**config.mk**
```make
export PLATFORM = ihp-sg13g2
export DESIGN_NAME = serial_sub_4
export DESIGN_NICKNAME = d
export VERILOG_FILES = /design/src/rtl/serial_sub_4.sv
export SDC_FILE = /design/constraint.sdc
export NUM_CORES = 1
export LEC_CHECK = 0
export ABC_AREA = 1
export BUFFER_PORTS_ARGS = -buffer_cell sg13g2_buf_2
export CAP_MARGIN = 20
export CELL_PAD_IN_SITES_DETAIL_PLACEMENT = 2
export CELL_PAD_IN_SITES_GLOBAL_PLACEMENT = 2
export CORE_MARGIN = 22
export CORE_UTILIZATION = 35
export DETAILED_ROUTE_END_ITERATION = 16
export PLACE_DENSITY = 0.82
export SYNTH_ARGS = -nofsm -noshare
export SYNTH_HDL_FRONTEND = slang
export SYNTH_SLANG_ARGS = --single-unit
```
**constraint.sdc**
```tcl
create_clock -name clk -period 1 [get_ports clk]
set_clock_uncertainty 0.15 [all_clocks]
set_input_delay 0.1 -clock clk [delete_from_list [all_inputs] [get_ports clk]]
set_output_delay 0.1 -clock clk [all_outputs]
set_load 0.05 [all_outputs]
```
**src/rtl/serial_sub_4.sv**
```systemverilog
// Bit-serial unsigned subtractor: one full-adder cell, LSB first.
// Computes a - b - bin as a + ~b + ~bin over WIDTH cycles.
module serial_sub_4 #(
    parameter int WIDTH = 4
) (
    input  logic             clk,
    input  logic             rst_n,
    input  logic             start,
    input  logic [WIDTH-1:0] a,
    input  logic [WIDTH-1:0] b,
    input  logic             bin,
    output logic [WIDTH-1:0] diff,
    output logic             bout,
    output logic             busy,
    output logic             done
);

    localparam int CW = $clog2(WIDTH);

    typedef enum logic [1:0] {
        IDLE = 2'd0,
        RUN  = 2'd1,
        DONE = 2'd2
    } state_t;

    state_t           state;
    state_t           state_nx;
    logic [WIDTH-1:0] a_sh;
    logic [WIDTH-1:0] b_sh;
    logic [WIDTH-1:0] res;
    logic             carry;
    logic [CW-1:0]    cnt;
    logic             s;
    logic             co;
    logic             last;
    logic             nb;

    assign last = (cnt == CW'(WIDTH - 1));

    // Single full-adder cell: current a bit plus inverted b bit plus carry
    always_comb begin
        nb = ~b_sh[0];
        s  = a_sh[0] ^ nb ^ carry;
        co = (a_sh[0] & nb) | (a_sh[0] & carry) | (nb & carry);
    end

    // Next-state and status outputs
    always_comb begin
        state_nx = state;
        busy     = 1'b0;
        done     = 1'b0;
        unique case (state)
            IDLE: begin
                if (start) state_nx = RUN;
            end
            RUN: begin
                busy = 1'b1;
                if (last) state_nx = DONE;
            end
            DONE: begin
                done     = 1'b1;
                state_nx = start ? RUN : IDLE;
            end
            default: state_nx = IDLE;
        endcase
    end

    // State register
    always_ff @(posedge clk or negedge rst_n) begin
        if (!rst_n) state <= IDLE;
        else        state <= state_nx;
    end

    // Operand capture, serial shift and result publication
    always_ff @(posedge clk or negedge rst_n) begin
        if (!rst_n) begin
            a_sh  <= '0;
            b_sh  <= '0;
            res   <= '0;
            carry <= 1'b0;
            cnt   <= '0;
            diff  <= '0;
            bout  <= 1'b0;
        end else if (state != RUN) begin
            if (start) begin
                a_sh  <= a;
                b_sh  <= b;
                carry <= ~bin;
                cnt   <= '0;
            end
        end else begin
            a_sh  <= a_sh >> 1;
            b_sh  <= b_sh >> 1;
            res   <= {s, res[WIDTH-1:1]};
            carry <= co;
            if (last) begin
                diff <= {s, res[WIDTH-1:1]};
                bout <= ~co;
            end else begin
                cnt <= cnt + CW'(1);
            end
        end
    end

endmodule

```
## Word level (Yosys, flattened, before mapping)

Cells that the tools add are included.

- Bitwise logic cells: 11
- Eq/ne operators: 8
- Muxes and demuxes: 15
- $add $sub $neg: 1
- Reduce and logical (&&, ||, !) cells: 4

Operators with widths:

| kind | number |
|---|---|
| 2-to-1 mux 4 bit | 4 |
| 2-to-1 mux 2 bit | 5 |
| inequality test 2 bit (second input constant) | 3 |
| case mux 2 bit (3 select lines) | 1 |
| AND reduction 2 bit | 3 |
| 2-to-1 mux 1 bit | 5 |
| == test 2 bit (second input constant) | 2 |
| inequality test 2 x 1 -> 1 bit (second input constant) | 2 |
| NOT 1 bit | 4 |
| AND 1 bit | 3 |
| adder 2 x 1 -> 2 bit (second input constant) | 1 |
| == test 2 x 1 -> 1 bit (second input constant) | 1 |
| zero test 2 bit | 1 |
| bitwise OR 1 bit | 2 |
| bitwise XOR 1 bit | 2 |

- Flip-flop bits (word level): 22
- Input bits: 12
- Word-level logic and storage cells: 47

## Logic depth before layout (Yosys ltp)

Gate-level depths: netlist (run 1).

- Word-level depth: 5
- Depth in mapped cells: 6
- Depth with buffers taken out: 6

## Worst setup path before layout (run 1)

No wires, ideal clock.

- Path kind: register to register
- Start: register state[0]
- End: register a_sh[0]
- Cell stages (with the launch flop): 6
- Path slack: 0.062 ns
- Library setup time: 0.120 ns
- Data required time: 0.730 ns
- Arrival: 0.668 ns
- Path through: dfrbpq_1 nand2_2 inv_2 buf_2 nand2_1 nand3_1

- Cells in the longest elaborated chain, start to end: 2
- Elaborated cells between the ends (all ways): 3

RTL lines:

| item | RTL line | RTL |
|---|---|---|
| from (decl) | 26 | `state_t state;` |
| from (signal assigned) | 71 | `else state <= state_nx;` |
| inequality test 2 x 1 -> 1 bit (*) | 84 | `end else if (state != RUN) begin` |
| inequality test 2 bit (no line) or 2-to-1 mux 4 bit (tied branches) | n/a |  |
| to (signal assigned) | 92 | `a_sh <= a_sh >> 1;` |
| to (decl) | 28 | `logic [WIDTH-1:0] a_sh;` |

Every way passes the cells marked *; elsewhere a longest branch is shown, timed or not.
A chain may end at the register's enable or synchronous reset.

## Worst setup path in the final report (run 1)

- Start: register state[1]
- End: register diff[3]

- Cells in the longest elaborated chain, start to end: 3

RTL lines:

| item | RTL line | RTL |
|---|---|---|
| inequality test 2 x 1 -> 1 bit | 84 |  |
| NOT 1 bit (no line) | n/a |  |
| AND reduction 2 bit (no line) | n/a |  |
| to (signal assigned) | 97 | `diff <= {s, res[WIDTH-1:1]};` |
| to (decl) | 12 | `output logic [WIDTH-1:0] diff,` |

Every way passes these cells.

==> results of run 1 <==
final timing paths:
| kind | startpoint | end | slack [ns] |
|---|---|---|---|
| max | state[1] | diff[3] | -0.08 |
| max in group asynchronous | rst_n | diff[1] | 0.12 |
| min | diff[3] | diff[3] | 0.16 |
| min reg2reg | diff[3] | diff[3] | 0.16 |
| max reg2reg | state[1] | diff[3] | -0.08 |
| min in group asynchronous | rst_n | diff[2] | 0.35 |
logic make-up (layout without fill, tap and decap cells):
| family | after synthesis | after routing | share of synthesized area |
|---|---|---|---|
| simple gates | 55 | 55 | 0.256 |
| buf+inv | 12 | 73 | 0.0432 |
| mux | 1 | 1 | 0.0108 |
| compound gates | 11 | 11 | 0.0595 |
| xor+xnor | 2 | 2 | 0.0173 |
| flops | 21 | 21 | 0.613 |
per-layer routing:
layer | up-vias | global-route usage
Metal5 | - | 0
Metal4 | 0 | 0
Metal2 | 418 | 0.153
Metal1 | 458 | -
Metal3 | 27 | 0.0552
sequential cells by signal (all words and copies together) (netlist names):
name / count
b_sh: 4
diff: 4
carry: 1
state: 2
res: 3
cnt: 2
a_sh: 4
bout: 1
worst max-delay path, delay by kind of cell, from the launching register on:
family | cells | cell delay [ns]
DFF | 1 | 0.20
buffers and inverters | 4 | 0.33
and+or+nand+nor | 4 | 0.28
per-stage QoR:
step | setup WS, ns | utilization
5_1_grt | -0.146 | 0.513
4_1_cts | -0.0302 | 0.476
3_3_place_gp | 0.0759 | 0.408
3_5_place_dp | 0.0161 | 0.408
2_1_floorplan | 0.0619 | -
6_report | -0.0806 | 0.513
what timing repair did:
item | in CTS | in global routing
resized for setup | 5 | 12
endpoints found under the setup margin | 2 | 18
hold buffers | 11 | 0
setup buffers | 6 | 10
endpoints found under the hold margin | 15 | 0
pin swaps | 2 | 2
where the power goes:
| part | total, mW | switching [mW] | internal [mW] |
|---|---|---|---|
| Combinational | 1.58 | 0.858 | 0.725 |
| Clock | 0.314 | 0.204 | 0.110 |
| Sequential | 1.81 | 0.168 | 1.64 |
cells in the final DEF (no fill, tap or decap):
| master | count |
|---|---|
| a21oi_1 | 3 |
| nand3_1 | 8 |
| inv_4 | 2 |
| buf_4 | 1 |
| buf_2 | 25 |
| inv_1 | 11 |
| o21ai_1 | 8 |
| nand2_1 | 35 |
| nor2_1 | 4 |
| mux2_1 | 1 |
| nor2_2 | 2 |
| nand2_2 | 5 |
| xor2_1 | 1 |
| dfrbpq_1 | 20 |
| inv_2 | 1 |
| xnor2_1 | 1 |
| buf_1 | 17 |
| buf_8 | 3 |
| dlygate4sd3_1 | 11 |
| buf_16 | 2 |
| dfrbpq_2 | 1 |
| nand2b_1 | 1 |
layout make-up:
cell class	instances	area share
clock buffers	5	0.0188
clock inverters	3	0.00677
inverters	11	0.0301
multi-input cells	69	0.244
flip-flops and latches	21	0.427
repair buffers	54	0.274
==> summary.txt, run 1 <==
Drt
  • Initial DRC count: 45
  • Metal3 wire length: 1490 um
  • DRT Wirelength: 4620 um
  • Detailed-route DRC error count: 0
  • DR pass1 iterations: 4
  • WL Metal4: 236 um
  • Vias per cell: 5.54
  • DR vias: 903
  • Wire per inst: 28.3 um
  • Metal2 Wirelength: 2890 um
  • Post-DRT Antenna Nets: 0
  • Highest routed layer: Metal4

STA
  • Fin worst setup slack: -0.0806 ns
  • Tmin final: 1.08 ns
  • Max-fanout violation count: 0
  • Min Hold Slack: 0.160 ns
  • Relative slew margins: 0.946
  • Final slew viol count: 0
  • Final period utilization: 1.08
  • Setup Viol. Count Final: 11
  • Setup TNS: -0.414 ns
  • Fmax: 0.925 GHz
  • RSZ-0062 raised after global routing: true
  • Worst Tran Pin Value: 0.134 ns
  • Final hold violations: 0

Floorplanning
  • Num ports: 19
  • Starting Density: 0.357
  • Die area: 12800 sq um
  • Well Taps: 0
  • Rows: 18
  • Die height: 113 um
  • Die width: 113 um
  • Core Area: 4700 sq um

Worst setup path
  • Critical path arrival: 1.02 ns
  • Setup crit start kind: flop
  • Maximum fanout along the worst path: 4
  • Slowest stage delay, CP: 0.20 ns
  • Reg2Reg Depth: 8
  • Crit Path Class: reg -> reg
  • WP data required: 0.93 ns
  • Worst-path cell chain: inv_2 -> nand2_2 -> buf_8 -> nor2_2 -> buf_1 -> buf_1 -> nand2_1 -> nand2_1
  • Worst path slowest cell: dfrbpq_1
  • Setup crit end kind: flop

Global routing
  • Vias in the first global route: 910
  • Antenna violations before repair: 0
  • First-pass GRT wire length: 6410 um
  • Global route total overflow: 0
  • Total track usage: 0.0485
  • Largest net degree at the start of global routing: 9

Min path
  • Hold path depth: 2
  • Min-Delay Path Class: reg -> reg

Place
  • GP Congestion: 0.483
  • HPWL after DPL: 2780 um
  • Placed instance area: 1920 sq um
  • I/O Buffers: 18
  • DP Cell Count: 128

Layout
  • Post-Layout Cell Count: 163
  • Filler cells: 298
  • Design Area, Final: 2410 sq um
  • Area grow syn2layout: 43.8%
  • Nets@finish: 174
  • Share of cells above drive strength 1: 0.258
  • Register area: 1030 sq um
  • Antenna Diode Count: 0
  • Multi-input gate area: 588 sq um

Logic synthesis
  • Dominant cells by area after synthesis: dfrbpq_1, nand2_1, nand3_1
  • Synth Net Count: 114
  • Synth warnings: 1
  • Synth cell types: 15
  • Seq cells post-synth: 21
  • Main synth FF type: dfrbpq_1
  • Post-Synthesis Mean Instance Area: 16.5 sq um
  • Mapped Cells: 102
  • Register area share after synthesis: 0.613
  • Syn Std Cell Area: 1680 sq um
  • Library cell with the largest summed area after synthesis: dfrbpq_1
  • Commonest cells in the netlist: nand2_1, dfrbpq_1, inv_1
  • Most numerous cell in the Yosys netlist: nand2_1
  • Synth top area share: 0.613

Power and ir drop
  • Leak: 157 nW
  • Total Power: 3.71 mW
  • Maximum vdd ir drop: 10.4 mV
  • Power Density: 1540 nW/um^2

Clock tree
  • Bufs on Longest Clock Path: 2
  • Skew-Pair Late Insertion Delay: 0.20 ns
  • Clock slew at reported path FFs: 0.08 ns
  • H-tree depth: 2
  • CTS buffer count: 5
  • Root Buffer: buf_2
  • CTS tree: done
  • CTS sink cnt: 21

Job
  • MaxCap Viol Count: 0

Outcome
  • Failing checks: negative setup slack
  • Outcome: finished with violations
Note: power is estimated with default switching activity, not from simulation.
==> run 2: changes to the inputs <==
- CAP_MARGIN: 20 -> 0
- RECOVER_POWER: default -> 100
==> run 2 against run 1 <==
Effect of this change:
- the run still ends with negative setup slack unresolved
- largest cell class unchanged
- non-clock buffer count did not move
- worst setup slack better by 0.0020 ns
- sequential cell count unchanged
==> summary.txt, run 2 (synthesis results as in run 1) <==
STA
  • Worst Tran Pin Value: 0.223 ns (+0.0884 ns)
  • Min Hold Slack: 0.158 ns (-0.00210 ns)
  • Final period utilization: 1.08 (-0.00200)
  • Relative slew margins: 0.911 (-0.0353)
  • Setup Viol. Count Final: 11 (unchanged)
  • Max-fanout violation count: 0 (unchanged)
  • Final hold violations: 0 (unchanged)
  • Final slew viol count: 0 (unchanged)
  • Tmin final: 1.08 ns (-0.00200 ns)
  • Fmax: 0.927 GHz (+0.19%)
  • Fin worst setup slack: -0.0786 ns (+0.00200 ns)
  • RSZ-0062 raised after global routing: true

Global routing
  • Total track usage: 0.0485 (unchanged)
  • Vias in the first global route: 910 (unchanged)
  • First-pass GRT wire length: 6410 um (unchanged)
  • Antenna violations before repair: 0 (unchanged)
  • Global route total overflow: 0 (unchanged)
  • Largest net degree at the start of global routing: 9 (unchanged)

Worst setup path
  • Maximum fanout along the worst path: 4 (unchanged)
  • Setup crit start kind: flop
  • Crit Path Class: reg -> reg
  • WP data required: 0.93 ns (about the same)
  • Setup crit end kind: flop
  • Critical path arrival: 1.01 ns (about the same)

Floorplanning
  • Rows: 18 (unchanged)
  • Num ports: 19 (unchanged)
  • Die height: 113 um (unchanged)
  • Die area: 12800 sq um (unchanged)
  • Core Area: 4700 sq um (unchanged)
  • Well Taps: 0 (unchanged)
  • Die width: 113 um (unchanged)
  • Starting Density: 0.357 (unchanged)

Power and ir drop
  • Clock Power Share: 0.085 (about the same)
  • Pint: 2.46 mW (-0.78%)
  • Total Power: 3.69 mW (-0.58%)
  • Power share of the combinational group: 0.424 (-0.003)
  • Leak: 158 nW (+0.22%)
  • Maximum vdd ir drop: 15.0 mV (+44%)
  • Sequential Power Share: 0.491 (+0.002)
  • Net Switching: 1.23 mW (-0.19%)
  • Power Density: 1540 nW/um^2 (-0.13%)
  • Sw frac: 0.333 (+0.00132)

Drt
  • DR pass1 iterations: 4 (unchanged)
  • DR vias: 903 (unchanged)
  • Wire per inst: 28.2 um (-0.58%)
  • Initial DRC count: 40 (-11%)
  • Post-DRT Antenna Nets: 0 (unchanged)
  • DRT Wirelength: 4590 um (-0.58%)
  • Detailed-route DRC error count: 0 (unchanged)
  • Vias per cell: 5.54 (unchanged)

Clock tree
  • CTS sink cnt: 21 (unchanged)
  • Root Buffer: buf_2
  • CTS tree: done
  • Skew-Pair Late Insertion Delay: 0.20 ns (about the same)
  • Bufs on Longest Clock Path: 2 (unchanged)
  • CTS buffer count: 5 (unchanged)
  • Clock slew at reported path FFs: 0.08 ns (about the same)
  • H-tree depth: 2 (unchanged)

Layout
  • Design Area, Final: 2400 sq um (-0.45%)
  • Antenna Diode Count: 0 (unchanged)
  • Filler cells: 298 (unchanged)
  • Nets@finish: 174 (unchanged)
  • Most common library cell in the layout ignoring fill and taps: nand2_1
  • Largest registers: a_sh: 4 flops, b_sh: 4 flops, diff: 4 flops
  • Share of cells above drive strength 1: 0.221 (-0.0368)
  • Area grow syn2layout: 43.1%
  • Commonest non-fill, non-tap cells in the layout: nand2_1, buf_1, dfrbpq_1

Job
  • MaxCap Viol Count: 0 (unchanged)

Place
  • Placed instance area: 1920 sq um (unchanged)
  • I/O Buffers: 18 (unchanged)
  • GP Congestion: 0.483 (unchanged)
  • HPWL after DPL: 2780 um (unchanged)

Outcome
  • Failing checks: negative setup slack
  • Outcome: finished with violations

Min path
  • Min-Delay Path Class: reg -> reg
-- run 2: cell count changes in the layout (fill, tap and decap cells not counted) --
cell   before  now
buf_1      17   23
buf_2      25   19
-- run 2: final timing paths --
path | startpoint | cells after the start | endpoint | slack, ns
max | state[1] | 8 | diff[3] | -0.08
min in group asynchronous | rst_n | 2 | res[1] | 0.41
max in group asynchronous | rst_n | 3 | diff[1] | 0.05
min reg2reg | diff[3] | 2 | diff[3] | 0.16
max reg2reg | state[1] | 8 | diff[3] | -0.08
min | diff[3] | 2 | diff[3] | 0.16
-- run 2: what timing repair did --
item,CTS,global route
cloned,0,0
hold buffers,11,0
gates resized for setup,5,12
setup endpoints to repair,2,18
pin swaps,2,2
setup buffers,6,10
hold endpoints to repair,15,0
-- run 2: layout make-up --
cell class,count,area (sq um),area share
clock inverters,3,16.3,0.00680
flip-flops and latches,21,1030,0.429
inverters,11,72.6,0.0302
multi-input cells,69,588,0.245
clock buffers,5,45.4,0.0189
repair buffers,54,650,0.270
-- run 2: worst max-delay path, cell delays in order, from the launching register on --
cell and delay [ns]:
dfrbpq_1 0.20, inv_2 0.05, nand2_2 0.11, buf_8 0.11, nor2_2 0.08, buf_1 0.10, buf_1 0.07, nand2_1 0.05
nand2_1 0.04
-- run 2: routing by layer --
metal   up-vias  wire [um]  global-route usage
Metal1      458          -                   -
Metal2      420       2880               0.153
Metal3       25       1500              0.0552
Metal4        0        214                   0
Metal5        -          0                   0
-- run 2: power groups by stage --
stage                     Clock [mW]  Combinational (mW)  Sequential, mW
after global routing           0.346                1.70            1.84
after global placement             0                1.00            1.79
final                          0.313                1.56            1.81
after CTS                      0.307                1.23            1.79
after detailed placement           0                1.07            1.81
after floorplan                    0               0.550            1.91
-- run 2: stage by stage --
stage / setup slack (ns) / utilization / std cells / setup TNS, ns
6_report: -0.0786 / 0.511 / 163 / -0.403
5_1_grt: -0.146 / 0.511 / 163 / -1.52
4_1_cts: -0.0302 / 0.476 / 153 / -0.0529
3_5_place_dp: 0.0161 / 0.408 / 128 / 0
3_3_place_gp: 0.0759 / 0.408 / 128 / 0
2_1_floorplan: 0.0619 / - / 102 / 0
==> run 3: changes to the inputs <==
- BUFFER_PORTS_ARGS: -buffer_cell sg13g2_buf_2 -> -buffer_cell sg13g2_buf_4
- CORE_MARGIN: 22 -> 30
==> run 3 against run 2 <==
Effect of this change:
- the run still ends with negative setup slack unresolved
- clock power is 4% higher
- global-route usage decreased by 1.1 points
- die area up 30%
- critical path depth decreased by 1
- sequential share of layout area down 1.8 points
- critical endpoint is now diff[2]
- largest cell class unchanged
==> summary.txt, run 3 (synthesis results as in run 1) <==
STA
  • Fmax: 0.967 GHz (+4.3%)
  • Setup TNS: -0.0951 ns (+0.308 ns)
  • Max-fanout violation count: 0 (unchanged)
  • Worst Tran Pin Value: 0.214 ns (-0.00842 ns)
  • RSZ-0062 raised after global routing: true
  • Fin worst setup slack: -0.0343 ns (+0.0443 ns)
  • Tmin final: 1.03 ns (-0.0443 ns)
  • Setup Viol. Count Final: 5 (-6)
  • Final slew viol count: 0 (unchanged)
  • Min Hold Slack: 0.160 ns (+0.00200 ns)
  • Relative slew margins: 0.915 (+0.00336)
  • Final hold violations: 0 (unchanged)
  • Final period utilization: 1.03 (-0.0443)

Drt
  • WL Metal4: 140 um (-35%)
  • Highest routed layer: Metal4
  • Metal3 wire length: 1770 um (+18%)
  • DR vias: 897 (-0.66%)
  • DR pass1 iterations: 4 (unchanged)
  • Initial DRC count: 50 (+25%)
  • DRT Wirelength: 5080 um (+11%)
  • Wire per inst: 32.2 um (+14%)
  • Vias per cell: 5.68 (+2.5%)
  • Detailed-route DRC error count: 0 (unchanged)
  • Metal2 Wirelength: 3180 um (+10%)
  • Post-DRT Antenna Nets: 0 (unchanged)

Outcome
  • Outcome: finished with violations
  • Failing checks: negative setup slack

Layout
  • Filler cells: 292 (-2.0%)
  • Area grow syn2layout: 49.3%
  • Share of cells above drive strength 1: 0.323 (+0.102)
  • Most common library cell in the layout ignoring fill and taps: nand2_1
  • Nets@finish: 169 (-2.9%)
  • Post-Layout Cell Count: 158 (-3.1%)
  • Commonest non-fill, non-tap cells in the layout: nand2_1, dfrbpq_1, buf_4
  • Largest registers: a_sh: 4 flops, b_sh: 4 flops, diff: 4 flops
  • Fin util: 0.537 (+0.0257)
  • Antenna Diode Count: 0 (unchanged)
  • Design Area, Final: 2510 sq um (+4.3%)

Global routing
  • Largest net degree at the start of global routing: 9 (unchanged)
  • Total track usage: 0.0373 (-0.0112)
  • Global route total overflow: 0 (unchanged)
  • Vias in the first global route: 963 (+5.8%)
  • Antenna violations before repair: 0 (unchanged)
  • First-pass GRT wire length: 6620 um (+3.2%)

Worst setup path
  • Setup crit start kind: flop
  • Worst path slowest cell: dfrbpq_1
  • Reg2Reg Setup Slack: -0.03 ns (+0.04 ns)
  • Crit Path Class: reg -> reg
  • Setup crit end kind: flop
  • Reg2Reg Depth: 7 (-1)
  • Top cell by count, worst path: nand2_2
  • RR Endpoint: diff[2]
  • Maximum fanout along the worst path: 5 (+1)
  • Worst-path cell chain: nand2_2 -> buf_8 -> nor2_2 -> buf_1 -> inv_2 -> nand2_2 -> o21ai_1
  • Crit path from: state[0]
  • Slowest stage delay, CP: 0.23 ns (+0.03 ns)
  • Top delay family on crit path: simple AND/OR/NAND/NOR gates
  • Worst setup path end: diff[2]
  • CP Depth: 7 (-1)
  • Critical path arrival: 0.99 ns (-0.02 ns)
  • FF-to-FF Start: state[0]
  • Worst path bufs/invs: 3 (-1)
  • WP data required: 0.95 ns (+0.02 ns)

Power and ir drop
  • Sw frac: 0.337 (+0.00376)
  • Pint: 2.53 mW (+2.9%)
  • Clock Power Share: 0.085 (about the same)
  • Power share of the combinational group: 0.435 (+0.011)
  • Power Density: 1520 nW/um^2 (-0.74%)
  • Leak: 153 nW (-3.1%)
  • Sequential Power Share: 0.480 (-0.011)
  • Maximum vdd ir drop: 9.54 mV (-36%)
  • Net Switching: 1.29 mW (+4.7%)

Min path
  • Hold path depth: 2 (unchanged)
  • Min-Delay Path Class: reg -> reg
  • Hold_sp: diff[3]

Place
  • Placed instance area: 2000 sq um (+4.4%)
  • HPWL after DPL: 2850 um (+2.6%)
  • GP Congestion: 0.476 (-1.4%)
  • DP Cell Count: 126 (-1.6%)
  • I/O Buffers: 18 (unchanged)

Clock tree
  • Clock slew at reported path FFs: 0.07 ns (about the same)
  • CTS sink cnt: 21 (unchanged)
  • Skew-Pair Late Insertion Delay: 0.22 ns (+0.02 ns)
  • Root Buffer: buf_2
  • H-tree depth: 2 (unchanged)
  • Bufs on Longest Clock Path: 2 (unchanged)
  • CTS tree: done
  • CTS buffer count: 5 (unchanged)

Floorplanning
  • Die width: 129 um (+14%)
  • Well Taps: 0 (unchanged)
  • Num ports: 19 (unchanged)
  • Core Area: 4670 sq um (-0.69%)
  • Die height: 129 um (+14%)
  • Rows: 18 (unchanged)
  • Starting Density: 0.359 (+0.00250)
  • Die area: 16700 sq um (+30%)

Job
  • MaxCap Viol Count: 0 (unchanged)
==> run 3: layout make-up <==
| type | count | area [sq um] | area share |
|---|---|---|---|
| clock buffer | 5 | 45.4 | 0.0181 |
| clock inverter | 3 | 16.3 | 0.00652 |
| inverter | 11 | 74.4 | 0.0297 |
| multi-input combinational | 69 | 619 | 0.247 |
| sequential | 21 | 1030 | 0.411 |
| timing repair buffer | 49 | 720 | 0.287 |
==> run 3: per-stage QoR <==
| stage | total power, mW | setup WS, ns |
|---|---|---|
| after floorplan | 2.46 | 0.0619 |
| after global placement | 2.84 | 0.0608 |
| after detailed placement | 2.91 | 0.0126 |
| after CTS | 3.34 | -0.0277 |
| after global routing | 4.02 | -0.0971 |
| final | 3.82 | -0.0343 |
==> run 3: worst min path at each step <==
| stage | end |
|---|---|
| 6_report | diff[3] |
| 5_1_grt | diff[1] |
| 4_1_cts | diff[3] |
| 3_5_place_dp | diff[3] |
| 3_3_place_gp | a_sh[3] |
| 2_1_floorplan | a_sh[0] |
==> run 3: worst reg2reg max path, delay by kind of cell, from the launching register on <==
kind | cells | stage delay [ns]
and+or+nand+nor | 3 | 0.25
buffers and inverters | 3 | 0.25
DFF | 1 | 0.23
AOI/OAI and AO/OA | 1 | 0.05
==> run 3: timing repair <==
item,4_1_cts,5_1_grt
setup buffers,4,10
pin swaps,2,3
gates resized for setup,5,25
setup endpoints to repair,2,17
cloned,0,0
hold buffers,11,0
endpoints found under the hold margin,16,0
==> run 3: per-layer routing <==
layer   vias to the layer above  track usage
Metal1                      446            -
Metal2                      434        0.107
Metal3                       17       0.0490
Metal4                        0            0
Metal5                        -            0
==> run 3: power groups by stage <==
stage | sequential (mW) | combinational [mW] | clock (mW)
after detailed placement | 1.82 | 1.09 | 0
after CTS | 1.80 | 1.23 | 0.314
after floorplan | 1.91 | 0.550 | 0
final | 1.83 | 1.66 | 0.324
after global routing | 1.86 | 1.80 | 0.365
after global placement | 1.80 | 1.04 | 0
